--- config.mk ---
export PLATFORM = asap7
export DESIGN_NAME = bit_shift_luma_gradient_flat
export DESIGN_NICKNAME = d
export VERILOG_FILES = /design/src/rtl/bit_shift_luma_gradient_if.sv /design/src/rtl/bit_shift_luma_gradient.sv /design/src/flat_wrapper.sv
export SDC_FILE = /design/constraint.sdc
export NUM_CORES = 2
export LEC_CHECK = 0
export BUFFER_PORTS_ARGS = -buffer_cell BUFx2_ASAP7_75t_R
export CAP_MARGIN = 20
export CORE_MARGIN = 1
export CORE_UTILIZATION = 65
export CORNER = BC
export DETAILED_ROUTE_END_ITERATION = 16
export HOLD_SLACK_MARGIN = 2.0
export PLACE_DENSITY_LB_ADDON = 0.1
export SETUP_SLACK_MARGIN = 10.0
export SLEW_MARGIN = 20
export SYNTH_ARGS = -nofsm -noshare
export SYNTH_HDL_FRONTEND = slang
export SYNTH_SLANG_ARGS = --single-unit
--- constraint.sdc ---
# times in ps, capacitances in fF
create_clock -name clk -period 750 [get_ports clk]
set_input_delay 0 -clock clk [delete_from_list [all_inputs] [get_ports clk]]
set_output_delay 0 -clock clk [all_outputs]
set_load 1 [all_outputs]
--- src/rtl/bit_shift_luma_gradient_if.sv ---
`default_nettype none
// ============================================================================
// Module      : bit_shift_luma_gradient_if
// Description : Pixel bus for the luma/gradient stage. It carries the RGB
//               input side, the luma/gradient output side and the framing
//               flags in both directions. The grad_mag_out signal exists
//               only when GRADIENT_MAG_EN is defined.
// Revision    : 1.0 - initial release
// ============================================================================
interface bit_shift_luma_gradient_if;
   logic        pixel_valid_in;
   logic        soc_in;
   logic        eoc_in;
   logic        solf_in;
   logic        eolf_in;
   logic [23:0] pixel_in_red;
   logic [23:0] pixel_in_green;
   logic [23:0] pixel_in_blue;

   logic        pixel_valid_out;
   logic        soc_out;
   logic        eoc_out;
   logic        solf_out;
   logic        eolf_out;
   logic [23:0] luma_out;
   logic [24:0] grad_x_out;
   logic [24:0] grad_y_out;
   logic        frame_error;
`ifdef GRADIENT_MAG_EN
   logic [25:0] grad_mag_out;
`endif

   // Producer of RGB pixels / consumer of luma and gradients
   modport master (
      output pixel_valid_in, soc_in, eoc_in, solf_in, eolf_in,
      output pixel_in_red, pixel_in_green, pixel_in_blue,
`ifdef GRADIENT_MAG_EN
      input  grad_mag_out,
`endif
      input  pixel_valid_out, soc_out, eoc_out, solf_out, eolf_out,
      input  luma_out, grad_x_out, grad_y_out, frame_error
   );

   // The luma/gradient stage itself
   modport slave (
      input  pixel_valid_in, soc_in, eoc_in, solf_in, eolf_in,
      input  pixel_in_red, pixel_in_green, pixel_in_blue,
`ifdef GRADIENT_MAG_EN
      output grad_mag_out,
`endif
      output pixel_valid_out, soc_out, eoc_out, solf_out, eolf_out,
      output luma_out, grad_x_out, grad_y_out, frame_error
   );
endinterface
`default_nettype wire

--- src/rtl/bit_shift_luma_gradient.sv ---
`default_nettype none
// ============================================================================
// Module      : bit_shift_luma_gradient
// Description : Reduces filtered Q12.12 RGB to a shift-weighted luma,
//               Y = (R>>2) + (G>>1) + (B>>2). It then emits the signed
//               horizontal and vertical luma gradients, with the framing
//               flags kept aligned. A frame-tracking FSM drops stray pixels
//               and flags framing violations.
//               The fixed latency is 2 cycles. Defining GRADIENT_MAG_EN adds
//               grad_mag_out = |gx| + |gy| and one extra stage, so the
//               latency becomes 3.
// Revision    : 1.0 - initial release
// ============================================================================
module bit_shift_luma_gradient #(
   parameter int IMAGE_DIM    = 64,
   parameter int IMAGE_DIM_BS = 6
) (
   input  wire logic                 clk,
   input  wire logic                 rst,
   bit_shift_luma_gradient_if.slave  bus
);
   localparam logic [0:0]              c_ST_IDLE    = 1'b0;
   localparam logic [0:0]              c_ST_CAPTURE = 1'b1;
   localparam logic [IMAGE_DIM_BS-1:0] c_LAST_IDX   = IMAGE_DIM_BS'(IMAGE_DIM - 1);
   localparam logic [IMAGE_DIM_BS-1:0] c_ONE        = IMAGE_DIM_BS'(1);

   // Frame tracking
   logic [0:0]              r_state;
   logic [0:0]              w_state_nxt;
   logic [IMAGE_DIM_BS-1:0] r_row;
   logic [IMAGE_DIM_BS-1:0] r_col;
   logic [IMAGE_DIM_BS-1:0] w_pix_row;
   logic [IMAGE_DIM_BS-1:0] w_pix_col;
   logic                    w_accept;
   logic                    w_err;
   logic                    w_last;

   // Luma and neighbour storage
   logic [23:0] w_luma;
   logic [23:0] r_prev_luma;
   logic [23:0] r_line_buf [IMAGE_DIM];

   // Stage 1: luma plus its left/above neighbours
   logic        r1_valid, r1_err, r1_soc, r1_eoc, r1_solf, r1_eolf;
   logic        r1_col0, r1_row0;
   logic [23:0] r1_luma, r1_left, r1_above;

   // Stage 2: gradients
   logic [24:0] w_gx, w_gy;
   logic        r2_valid, r2_err, r2_soc, r2_eoc, r2_solf, r2_eolf;
   logic [23:0] r2_luma;
   logic [24:0] r2_gx, r2_gy;

   // Shift-only weights. The largest possible sum is below 2^24, so 24 bits
   // are enough and the result is truncated, not rounded.
   assign w_luma = (bus.pixel_in_red >> 2) + (bus.pixel_in_green >> 1) + (bus.pixel_in_blue >> 2);

   // Decide whether the incoming pixel is accepted, its (row,col) position, the next state and any framing fault
   always_comb begin
      w_accept    = 1'b0;
      w_err       = 1'b0;
      w_last      = 1'b0;
      w_state_nxt = r_state;
      w_pix_row   = r_row;
      w_pix_col   = r_col;
      if (bus.pixel_valid_in) begin
         if (bus.soc_in) begin
            // A fresh start. While already capturing, this is a restart fault.
            w_accept    = 1'b1;
            w_pix_row   = '0;
            w_pix_col   = '0;
            w_err       = (r_state == c_ST_CAPTURE);
            w_state_nxt = c_ST_CAPTURE;
         end else if (r_state == c_ST_CAPTURE) begin
            w_accept = 1'b1;
         end else begin
            // A pixel outside a frame is dropped.
            w_err = 1'b1;
         end
         if (w_accept) begin
            w_last = (w_pix_row == c_LAST_IDX) && (w_pix_col == c_LAST_IDX);
            if (bus.eoc_in) begin
               w_state_nxt = c_ST_IDLE;
               if (!w_last)
                  w_err = 1'b1;
            end else if (w_last) begin
               // The frame is full but no eoc arrived: close it and drop what follows.
               w_state_nxt = c_ST_IDLE;
               w_err       = 1'b1;
            end
         end
      end
   end

   // FSM state, position counters and the left-neighbour register
   always_ff @(posedge clk) begin
      if (rst) begin
         r_state     <= c_ST_IDLE;
         r_row       <= '0;
         r_col       <= '0;
         r_prev_luma <= '0;
      end else begin
         r_state <= w_state_nxt;
         if (w_accept) begin
            r_col       <= w_pix_col + c_ONE;
            r_row       <= (w_pix_col == c_LAST_IDX) ? w_pix_row + c_ONE : w_pix_row;
            r_prev_luma <= w_luma;
         end
      end
   end

   // Line buffer: read the previous row's luma at this column, then overwrite it with the current luma
   always_ff @(posedge clk) begin
      if (w_accept && !rst) begin
         r1_above               <= r_line_buf[w_pix_col];
         r_line_buf[w_pix_col]  <= w_luma;
      end
   end

   // Stage 1 register: luma, left neighbour, edge flags and gated framing flags
   always_ff @(posedge clk) begin
      if (rst) begin
         r1_valid <= 1'b0;
         r1_err   <= 1'b0;
         r1_soc   <= 1'b0;
         r1_eoc   <= 1'b0;
         r1_solf  <= 1'b0;
         r1_eolf  <= 1'b0;
         r1_col0  <= 1'b0;
         r1_row0  <= 1'b0;
         r1_luma  <= '0;
         r1_left  <= '0;
      end else begin
         r1_valid <= w_accept;
         r1_err   <= w_err;
         r1_soc   <= w_accept & bus.soc_in;
         r1_eoc   <= w_accept & bus.eoc_in;
         r1_solf  <= w_accept & bus.solf_in;
         r1_eolf  <= w_accept & bus.eolf_in;
         r1_col0  <= (w_pix_col == '0);
         r1_row0  <= (w_pix_row == '0);
         r1_luma  <= w_luma;
         r1_left  <= r_prev_luma;
      end
   end

   // Zero-extend to 25 bits and subtract. The frame edges have no neighbour, so their gradient is zero.
   assign w_gx = r1_col0 ? '0 : {1'b0, r1_luma} - {1'b0, r1_left};
   assign w_gy = r1_row0 ? '0 : {1'b0, r1_above} == {1'b0, r1_above} ? {1'b0, r1_luma} - {1'b0, r1_above} : '0;

   // Stage 2 register: gradients, with data held at zero on idle cycles
   always_ff @(posedge clk) begin
      if (rst) begin
         r2_valid <= 1'b0;
         r2_err   <= 1'b0;
         r2_soc   <= 1'b0;
         r2_eoc   <= 1'b0;
         r2_solf  <= 1'b0;
         r2_eolf  <= 1'b0;
         r2_luma  <= '0;
         r2_gx    <= '0;
         r2_gy    <= '0;
      end else begin
         r2_valid <= r1_valid;
         r2_err   <= r1_err;
         r2_soc   <= r1_soc;
         r2_eoc   <= r1_eoc;
         r2_solf  <= r1_solf;
         r2_eolf  <= r1_eolf;
         r2_luma  <= r1_valid ? r1_luma : '0;
         r2_gx    <= r1_valid ? w_gx : '0;
         r2_gy    <= r1_valid ? w_gy : '0;
      end
   end

`ifdef GRADIENT_MAG_EN
   logic [24:0] w_abs_gx, w_abs_gy;
   logic        r3_valid, r3_err, r3_soc, r3_eoc, r3_solf, r3_eolf;
   logic [23:0] r3_luma;
   logic [24:0] r3_gx, r3_gy;
   logic [25:0] r3_mag;

   // Gradients stay within +/-(2^24-1), so negating never overflows.
   assign w_abs_gx = r2_gx[24] ? -r2_gx : r2_gx;
   assign w_abs_gy = r2_gy[24] ? -r2_gy : r2_gy;

   // Stage 3 register: L1 gradient magnitude, with everything else delayed alongside it
   always_ff @(posedge clk) begin
      if (rst) begin
         r3_valid <= 1'b0;
         r3_err   <= 1'b0;
         r3_soc   <= 1'b0;
         r3_eoc   <= 1'b0;
         r3_solf  <= 1'b0;
         r3_eolf  <= 1'b0;
         r3_luma  <= '0;
         r3_gx    <= '0;
         r3_gy    <= '0;
         r3_mag   <= '0;
      end else begin
         r3_valid <= r2_valid;
         r3_err   <= r2_err;
         r3_soc   <= r2_soc;
         r3_eoc   <= r2_eoc;
         r3_solf  <= r2_solf;
         r3_eolf  <= r2_eolf;
         r3_luma  <= r2_luma;
         r3_gx    <= r2_gx;
         r3_gy    <= r2_gy;
         r3_mag   <= {1'b0, w_abs_gx} + {1'b0, w_abs_gy};
      end
   end

   assign bus.pixel_valid_out = r3_valid;
   assign bus.frame_error     = r3_err;
   assign bus.soc_out         = r3_soc;
   assign bus.eoc_out         = r3_eoc;
   assign bus.solf_out        = r3_solf;
   assign bus.eolf_out        = r3_eolf;
   assign bus.luma_out        = r3_luma;
   assign bus.grad_x_out      = r3_gx;
   assign bus.grad_y_out      = r3_gy;
   assign bus.grad_mag_out    = r3_mag;
`else
   assign bus.pixel_valid_out = r2_valid;
   assign bus.frame_error     = r2_err;
   assign bus.soc_out         = r2_soc;
   assign bus.eoc_out         = r2_eoc;
   assign bus.solf_out        = r2_solf;
   assign bus.eolf_out        = r2_eolf;
   assign bus.luma_out        = r2_luma;
   assign bus.grad_x_out      = r2_gx;
   assign bus.grad_y_out      = r2_gy;
`endif

endmodule
`default_nettype wire
--- src/flat_wrapper.sv ---
// flat-port wrapper written by rule: the top's interface ports become plain ports
module bit_shift_luma_gradient_flat 
#(
   parameter int IMAGE_DIM    = 64,
   parameter int IMAGE_DIM_BS = 6
)
  (clk, rst, bus_pixel_valid_in, bus_soc_in, bus_eoc_in, bus_solf_in, bus_eolf_in, bus_pixel_in_red, bus_pixel_in_green, bus_pixel_in_blue, bus_pixel_valid_out, bus_soc_out, bus_eoc_out, bus_solf_out, bus_eolf_out, bus_luma_out, bus_grad_x_out, bus_grad_y_out, bus_frame_error);
  bit_shift_luma_gradient_if bus_i ();
  input  wire logic clk;
  input  wire logic rst;
  input wire logic [$bits(bus_i.pixel_valid_in)-1:0] bus_pixel_valid_in;
  input wire logic [$bits(bus_i.soc_in)-1:0] bus_soc_in;
  input wire logic [$bits(bus_i.eoc_in)-1:0] bus_eoc_in;
  input wire logic [$bits(bus_i.solf_in)-1:0] bus_solf_in;
  input wire logic [$bits(bus_i.eolf_in)-1:0] bus_eolf_in;
  input wire logic [$bits(bus_i.pixel_in_red)-1:0] bus_pixel_in_red;
  input wire logic [$bits(bus_i.pixel_in_green)-1:0] bus_pixel_in_green;
  input wire logic [$bits(bus_i.pixel_in_blue)-1:0] bus_pixel_in_blue;
  output wire logic [$bits(bus_i.pixel_valid_out)-1:0] bus_pixel_valid_out;
  output wire logic [$bits(bus_i.soc_out)-1:0] bus_soc_out;
  output wire logic [$bits(bus_i.eoc_out)-1:0] bus_eoc_out;
  output wire logic [$bits(bus_i.solf_out)-1:0] bus_solf_out;
  output wire logic [$bits(bus_i.eolf_out)-1:0] bus_eolf_out;
  output wire logic [$bits(bus_i.luma_out)-1:0] bus_luma_out;
  output wire logic [$bits(bus_i.grad_x_out)-1:0] bus_grad_x_out;
  output wire logic [$bits(bus_i.grad_y_out)-1:0] bus_grad_y_out;
  output wire logic [$bits(bus_i.frame_error)-1:0] bus_frame_error;
  assign bus_i.pixel_valid_in = bus_pixel_valid_in;
  assign bus_i.soc_in = bus_soc_in;
  assign bus_i.eoc_in = bus_eoc_in;
  assign bus_i.solf_in = bus_solf_in;
  assign bus_i.eolf_in = bus_eolf_in;
  assign bus_i.pixel_in_red = bus_pixel_in_red;
  assign bus_i.pixel_in_green = bus_pixel_in_green;
  assign bus_i.pixel_in_blue = bus_pixel_in_blue;
  assign bus_pixel_valid_out = bus_i.pixel_valid_out;
  assign bus_soc_out = bus_i.soc_out;
  assign bus_eoc_out = bus_i.eoc_out;
  assign bus_solf_out = bus_i.solf_out;
  assign bus_eolf_out = bus_i.eolf_out;
  assign bus_luma_out = bus_i.luma_out;
  assign bus_grad_x_out = bus_i.grad_x_out;
  assign bus_grad_y_out = bus_i.grad_y_out;
  assign bus_frame_error = bus_i.frame_error;
  bit_shift_luma_gradient #(.IMAGE_DIM(IMAGE_DIM), .IMAGE_DIM_BS(IMAGE_DIM_BS)) u_core (.clk(clk), .rst(rst), .bus(bus_i));
endmodule
## Yosys cells after proc, flatten, opt, wreduce, memory -nomap -nowiden

Memory sizes are Yosys's and may differ from the RTL's. A register that Yosys moved wholly into a read port is not among the register bits.
Cells that the tools add are included.
W data, S select, Z words.

- Register bits after elaboration: 173
- Latch bits: 0
- RAM bits: 1536
- Bits in read-only memories: 0
- Word-level logic and storage cells: 71
- Memories: 1

- Add/sub/neg operators: 6
- Multipliers: 0
- Div/mod/pow operators: 0
- Order comparisons: 0
- Equality and inequality tests: 3
- Shifts and indexed selects: 0
- Mux-type cells: 23
- Bitwise logic cells: 6
- Reductions and logical operators: 9

Memories:

| name | depth | bits a word | rd ports | clocked after memory_dff | write ports | RTL line | text |
|---|---|---|---|---|---|---|---|
| u_core.r_line_buf | 64 | 24 | 1 | 1 | 1 | bit_shift_luma_gradient.sv:41 | `logic [23:0] r_line_buf [IMAGE_DIM];` |

Operator list:

| operator | number |
|---|---|
| $sub A24 B24 Y25 | 2 |
| $mux W6 | 7 |
| $add A22 B23 Y24 | 1 |
| $add A24 B22 Y24 | 1 |
| $eq A6 B6 Y1 const B | 3 |
| $mux W1 | 16 |
| $add A6 B1 Y6 const B | 2 |
| $logic_not A6 Y1 | 2 |
| $reduce_or A3 Y1 | 2 |
| $and A1 B1 Y1 | 4 |
| $reduce_or A2 Y1 | 2 |
| $logic_and A1 B1 Y1 | 2 |
| $not A1 Y1 | 2 |
| $logic_not A1 Y1 | 1 |

## Longest topological paths before layout

- Word-level depth: 7
- Depth in mapped cells: 15

## Worst setup path after synthesis

Ideal clock, no wire load.

- Kind: input to register
- From: input bus_pixel_in_green[2]
- To: memory u_core.r_line_buf[14][21]
- Library setup time: 15.1 ps
- Arrival: 312.1 ps
- Required time: 734.9 ps
- Slack: 422.8 ps
- Stages: 15
- Path buffers: 2
- Path through: INVx1 -> FAx1 -> INVx1 -> OR2x2 -> FAx1 -> MAJx2 -> AO21x1 -> AO211x2 -> AO31x2 -> AO21x1 -> AO21x1 -> XOR2x2 -> BUFx2 -> BUFx2 -> OA21x2

- Longest elaborated chain between the ends: 2

Ends and longest elaborated chain:

| item | RTL line | text |
|---|---|---|
| start: declaration | flat_wrapper.sv:17 | `input wire logic [$bits(bus_i.pixel_in_green)-1:0] bus_pixel_in_green;` |
| $add A22 B23 Y24 | bit_shift_luma_gradient.sv:56 | `assign w_luma = (bus.pixel_in_red >> 2) + (bus.pixel_in_green >> 1) + (bus.pixel_in_blue >> 2);` |
| $add A24 B22 Y24 | bit_shift_luma_gradient.sv:56 |  |
| end: declaration | bit_shift_luma_gradient.sv:41 |  |

Every way passes these cells.

## Worst setup path in the final report

- From: register u_core.r_state
- To: memory u_core.r_line_buf[4][13]

- Longest elaborated chain between the ends: 7

Ends and longest elaborated chain:

| item | RTL line | text |
|---|---|---|
| start: declaration | bit_shift_luma_gradient.sv:28 | `logic [0:0] r_state;` |
| start signal: assignment | bit_shift_luma_gradient.sv:98 | `r_state <= c_ST_IDLE;` |
| start signal: assignment | bit_shift_luma_gradient.sv:103 | `r_state <= w_state_nxt;` |
| $mux W1 | bit_shift_luma_gradient.sv:74 | `end else if (r_state == c_ST_CAPTURE) begin` |
| $mux W1 | bit_shift_luma_gradient.sv:67 | `if (bus.soc_in) begin` |
| $mux W1 (2 in series) | bit_shift_luma_gradient.sv:66 | `if (bus.pixel_valid_in) begin` |
| $logic_and A1 B1 Y1 | bit_shift_luma_gradient.sv:114 | `if (w_accept && !rst) begin` |
| $mux W1 | bit_shift_luma_gradient.sv:114 |  |
| $mux W1 (not written as such) | bit_shift_luma_gradient.sv:116 | `r_line_buf[w_pix_col] <= w_luma;` |

Every way passes these cells. The select of a mux whose other input is x is not followed.

==> impl_results.md <==
- Initial Util: 0.655
- Post-synthesis sequential area ratio: 0.434
- GRT Residual Overflow: 0
- M3 Wirelength: about 13 mm
- Hold WC Path Type: primary input to register
- Drt first-iter violations: approximately 1800
- Die area: roughly 0.0020 mm^2
- Sink Count: between 1500 and 2000
- Clock Skews: between 10 and 15 ps
- Max-cap violations: 0
- FF+latch count, synth: roughly 1700
- RSZ-0062 raised after global routing: no
- Crit path launch: u_core.r_state
- Avg WL per Cell: a little over 3 um
- Tmin final: approximately 510 ps
- FF-to-FF Start: u_core.r_state
- Detailed Routing Iterations Pass 1: 5
- # diodes: 0
- Ys async rst share: 0
- RD Place Congestion: roughly 0.60
- Critical Path End Type: register
- Drt total wl: 26.9 mm
- Detailed-placement wirelength estimate: around 16 mm
- Area of the core: about 0.0018 mm^2
- Via density: around 9
- Total CTS buffers: between 80 and 90
- Largest net degree at the start of global routing: between 100 and 150
- Global-route wire length before repair: a little under 40 mm
- Sum Neg Setup Slack: 0 ps
- Net Count, Synth: around 8800
- Switching share of power: 0.295
- Antenna Nets Post-Route: 0
- Clock slew at reported path FFs: ~18 ps
- Post-CTS setup repair buffer count: 0
- Die height: roughly 44 um
- Fmax: roughly 1.9 GHz
- Most frequently used flop master after synthesis: DFFHQNx1
- H-tree levels: 3
- Hold WS: ~8.1 ps
- Filler cell count: just under 9000
- DR vias: 78100
- Power Internal: between 0.005 and 0.006 W
- Post-synth cell types: 47
- PnR worst setup slack: around 240 ps
- P_leak: between 800 and 900 nW
- Tcrit/Tclk final: 0.685
- Row cnt: around 160
- Status: complete, no violations
- Worst vdd ir: between 4 and 5 mV
- Hold Startpoint: bus_pixel_in_blue[3]
- Final hold violations: 0
- Syn avg cell area: 0.135 um^2
- Slew headroom: 0.286
- Slew @ Worst Pin: 228 ps
- Worst Path Max Fanout: 26
- Port bufs: between 150 and 200
- DRT M2 WL: between 9 and 10 mm
- Drc violations: 0
- Setup violators final: 0
- Syn-to-layout area delta: 1.43%
- IO Count: around 160
- Post-Syn Area: approximately 0.0012 mm^2
- CP Class: register to register
- CTS tree: built
- Most common cell after layout, fill and taps aside: DFFHQNx1
- Worst path required time: slightly above 800 ps
- Warnings from Yosys: 1
- Crit start category: register
- Clock network power share: 0.320
- Vias in the first global route: between 60000 and 70000
- Die width: about 44 um
- Share of cells above drive strength 1: 0.398
- Clock Tree Root: BUFx8
- Post-Place Setup Slack: 250 ps
- Most frequent cells in the layout: 1732 x DFFHQNx1, 1705 x NAND2x1, 1600 x OA21x2
- Critical Path AT: a little under 600 ps
- Overall Global Routing Usage: 0.159
- Fin nets: 8357
- Comb pwr share: 0.214
- Sequential cell fraction of total power: 0.466
- Psw: 0.00242 W
- Largest buffer count on any clock path: 3
- M4 WL post-DR: 3.70 mm
- Post-Synthesis Cells: about 8700
- Slew Viols, Final: 0
- Clock Latency Late Sink: between 90 and 100 ps
- Pwr per Cell Area: slightly below 7000 mW/mm^2
-- power by group through the flow --
stage / Sequential, W / Combinational [W] / Clock (W)
detailed placement: 0.00394 / 0.00172 / 0
global placement: 0.00394 / 0.00171 / 0
floorplan: 0.00391 / 0.00157 / 0
finish: 0.00382 / 0.00175 / 0.00262
global route: 0.00382 / 0.00181 / 0.00271
CTS: 0.00382 / 0.00173 / 0.00262
-- final timing paths --
check,to,slack [ps],depth (start not counted)
max,u_core.r_line_buf[4][13],236,8
min,u_core.r_prev_luma[1],8,5
max reg2reg,u_core.r_line_buf[4][13],236,8
min reg2reg,u_core.r1_left[1],31,1
-- routing by layer --
layer / track usage / vias to the layer above / share of wire
M4: 0.0498 / 341 / 0.14
M1: - / 28500 / -
M6: 0 / 0 / 0.00030
M2: 0.390 / 43800 / 0.37
M7: 0 / - / 0
M3: 0.315 / 5351 / 0.47
M5: 0.0235 / 2 / 0.022
-- flip-flops by register name, summed over array words and instances (netlist names), 6 cells and up --
register and cells:
u_core.bus.grad_x_out 25, u_core.bus.grad_y_out 25, u_core.bus.luma_out 24, u_core.r1_above 24
u_core.r1_left 24, u_core.r1_luma 24, u_core.r_col 6, u_core.r_line_buf 1536
u_core.r_prev_luma 24, u_core.r_row 6
-- worst max-delay path, stage by stage, from the launching register on --
cell and delay [ps]:
DFFHQNx1 49, AND2x2 22, OR3x1 75, INVx2 76, AND3x1 85, NAND2x1 89, BUFx3 54, NAND2x1 16
OA21x2 17
-- Yosys cell counts, drive strengths merged (6+ instances only) --
library cell / number / share of area
AND2: 532 / 0.040
AND3: 103 / 0.0077
AND4: 13 / 0.0011
AND5: 6 / 0.00060
AO21: 628 / 0.047
AO22: 67 / 0.0075
AO221: 164 / 0.021
AO222: 31 / 0.0047
AO32: 39 / 0.0039
AOI21: 44 / 0.0044
AOI22: 12 / 0.0015
BUF: 833 / 0.054
DFFHQN: 1733 / 0.43
FA: 25 / 0.0044
INV: 252 / 0.0095
MAJ: 45 / 0.0051
NAND2: 1707 / 0.13
NOR2: 57 / 0.0043
OA21: 1600 / 0.14
OA211: 279 / 0.028
OA22: 99 / 0.012
OA222: 9 / 0.0014
OA33: 22 / 0.0028
OAI21: 17 / 0.0017
OAI22: 8 / 0.0010
OR2: 38 / 0.0029
OR3: 112 / 0.0084
OR4: 25 / 0.0022
XNOR2: 92 / 0.013
XOR2: 40 / 0.0055
-- kinds of logic after synthesis --
group / after synthesis / synth area share
AND/OR/NAND/NOR: 2599 / 0.196
buffers and inverters: 1085 / 0.0636
adder cells (fa/ha/maj): 70 / 0.00944
flip-flops: 1733 / 0.434
XOR/XNOR: 132 / 0.0182
AO/OA/AOI/OAI: 3031 / 0.279
-- layout make-up --
cell class	instances	area, um^2	area share
well taps	391	11.4	0.00964
repair buffers	347	29.7	0.0251
flip-flops and latches	1733	505	0.427
multi-input cells	5832	586	0.496
clock inverters	17	1.60	0.00136
clock buffers	141	36.9	0.0312
inverters	252	11.1	0.00937
-- stage by stage --
stage / instance area [um^2] / std cells / power [W] / util
after floorplan: 1170 / 8650 / 0.00548 / -
after global placement: 1140 / 8485 / 0.00565 / 0.639
after detailed placement: 1140 / 8487 / 0.00566 / 0.639
after CTS: 1180 / 8710 / 0.00817 / 0.663
after global routing: 1180 / 8713 / 0.00834 / 0.664
final: 1180 / 8713 / 0.00819 / 0.664
-- timing repair --
item                                   in CTS  in global routing
hold buffers                               65                  0
endpoints found under the hold margin      87                  0
setup endpoints to repair                   0                  0
gates resized for setup                     0                  0
(Power assumes the default switching activity.)
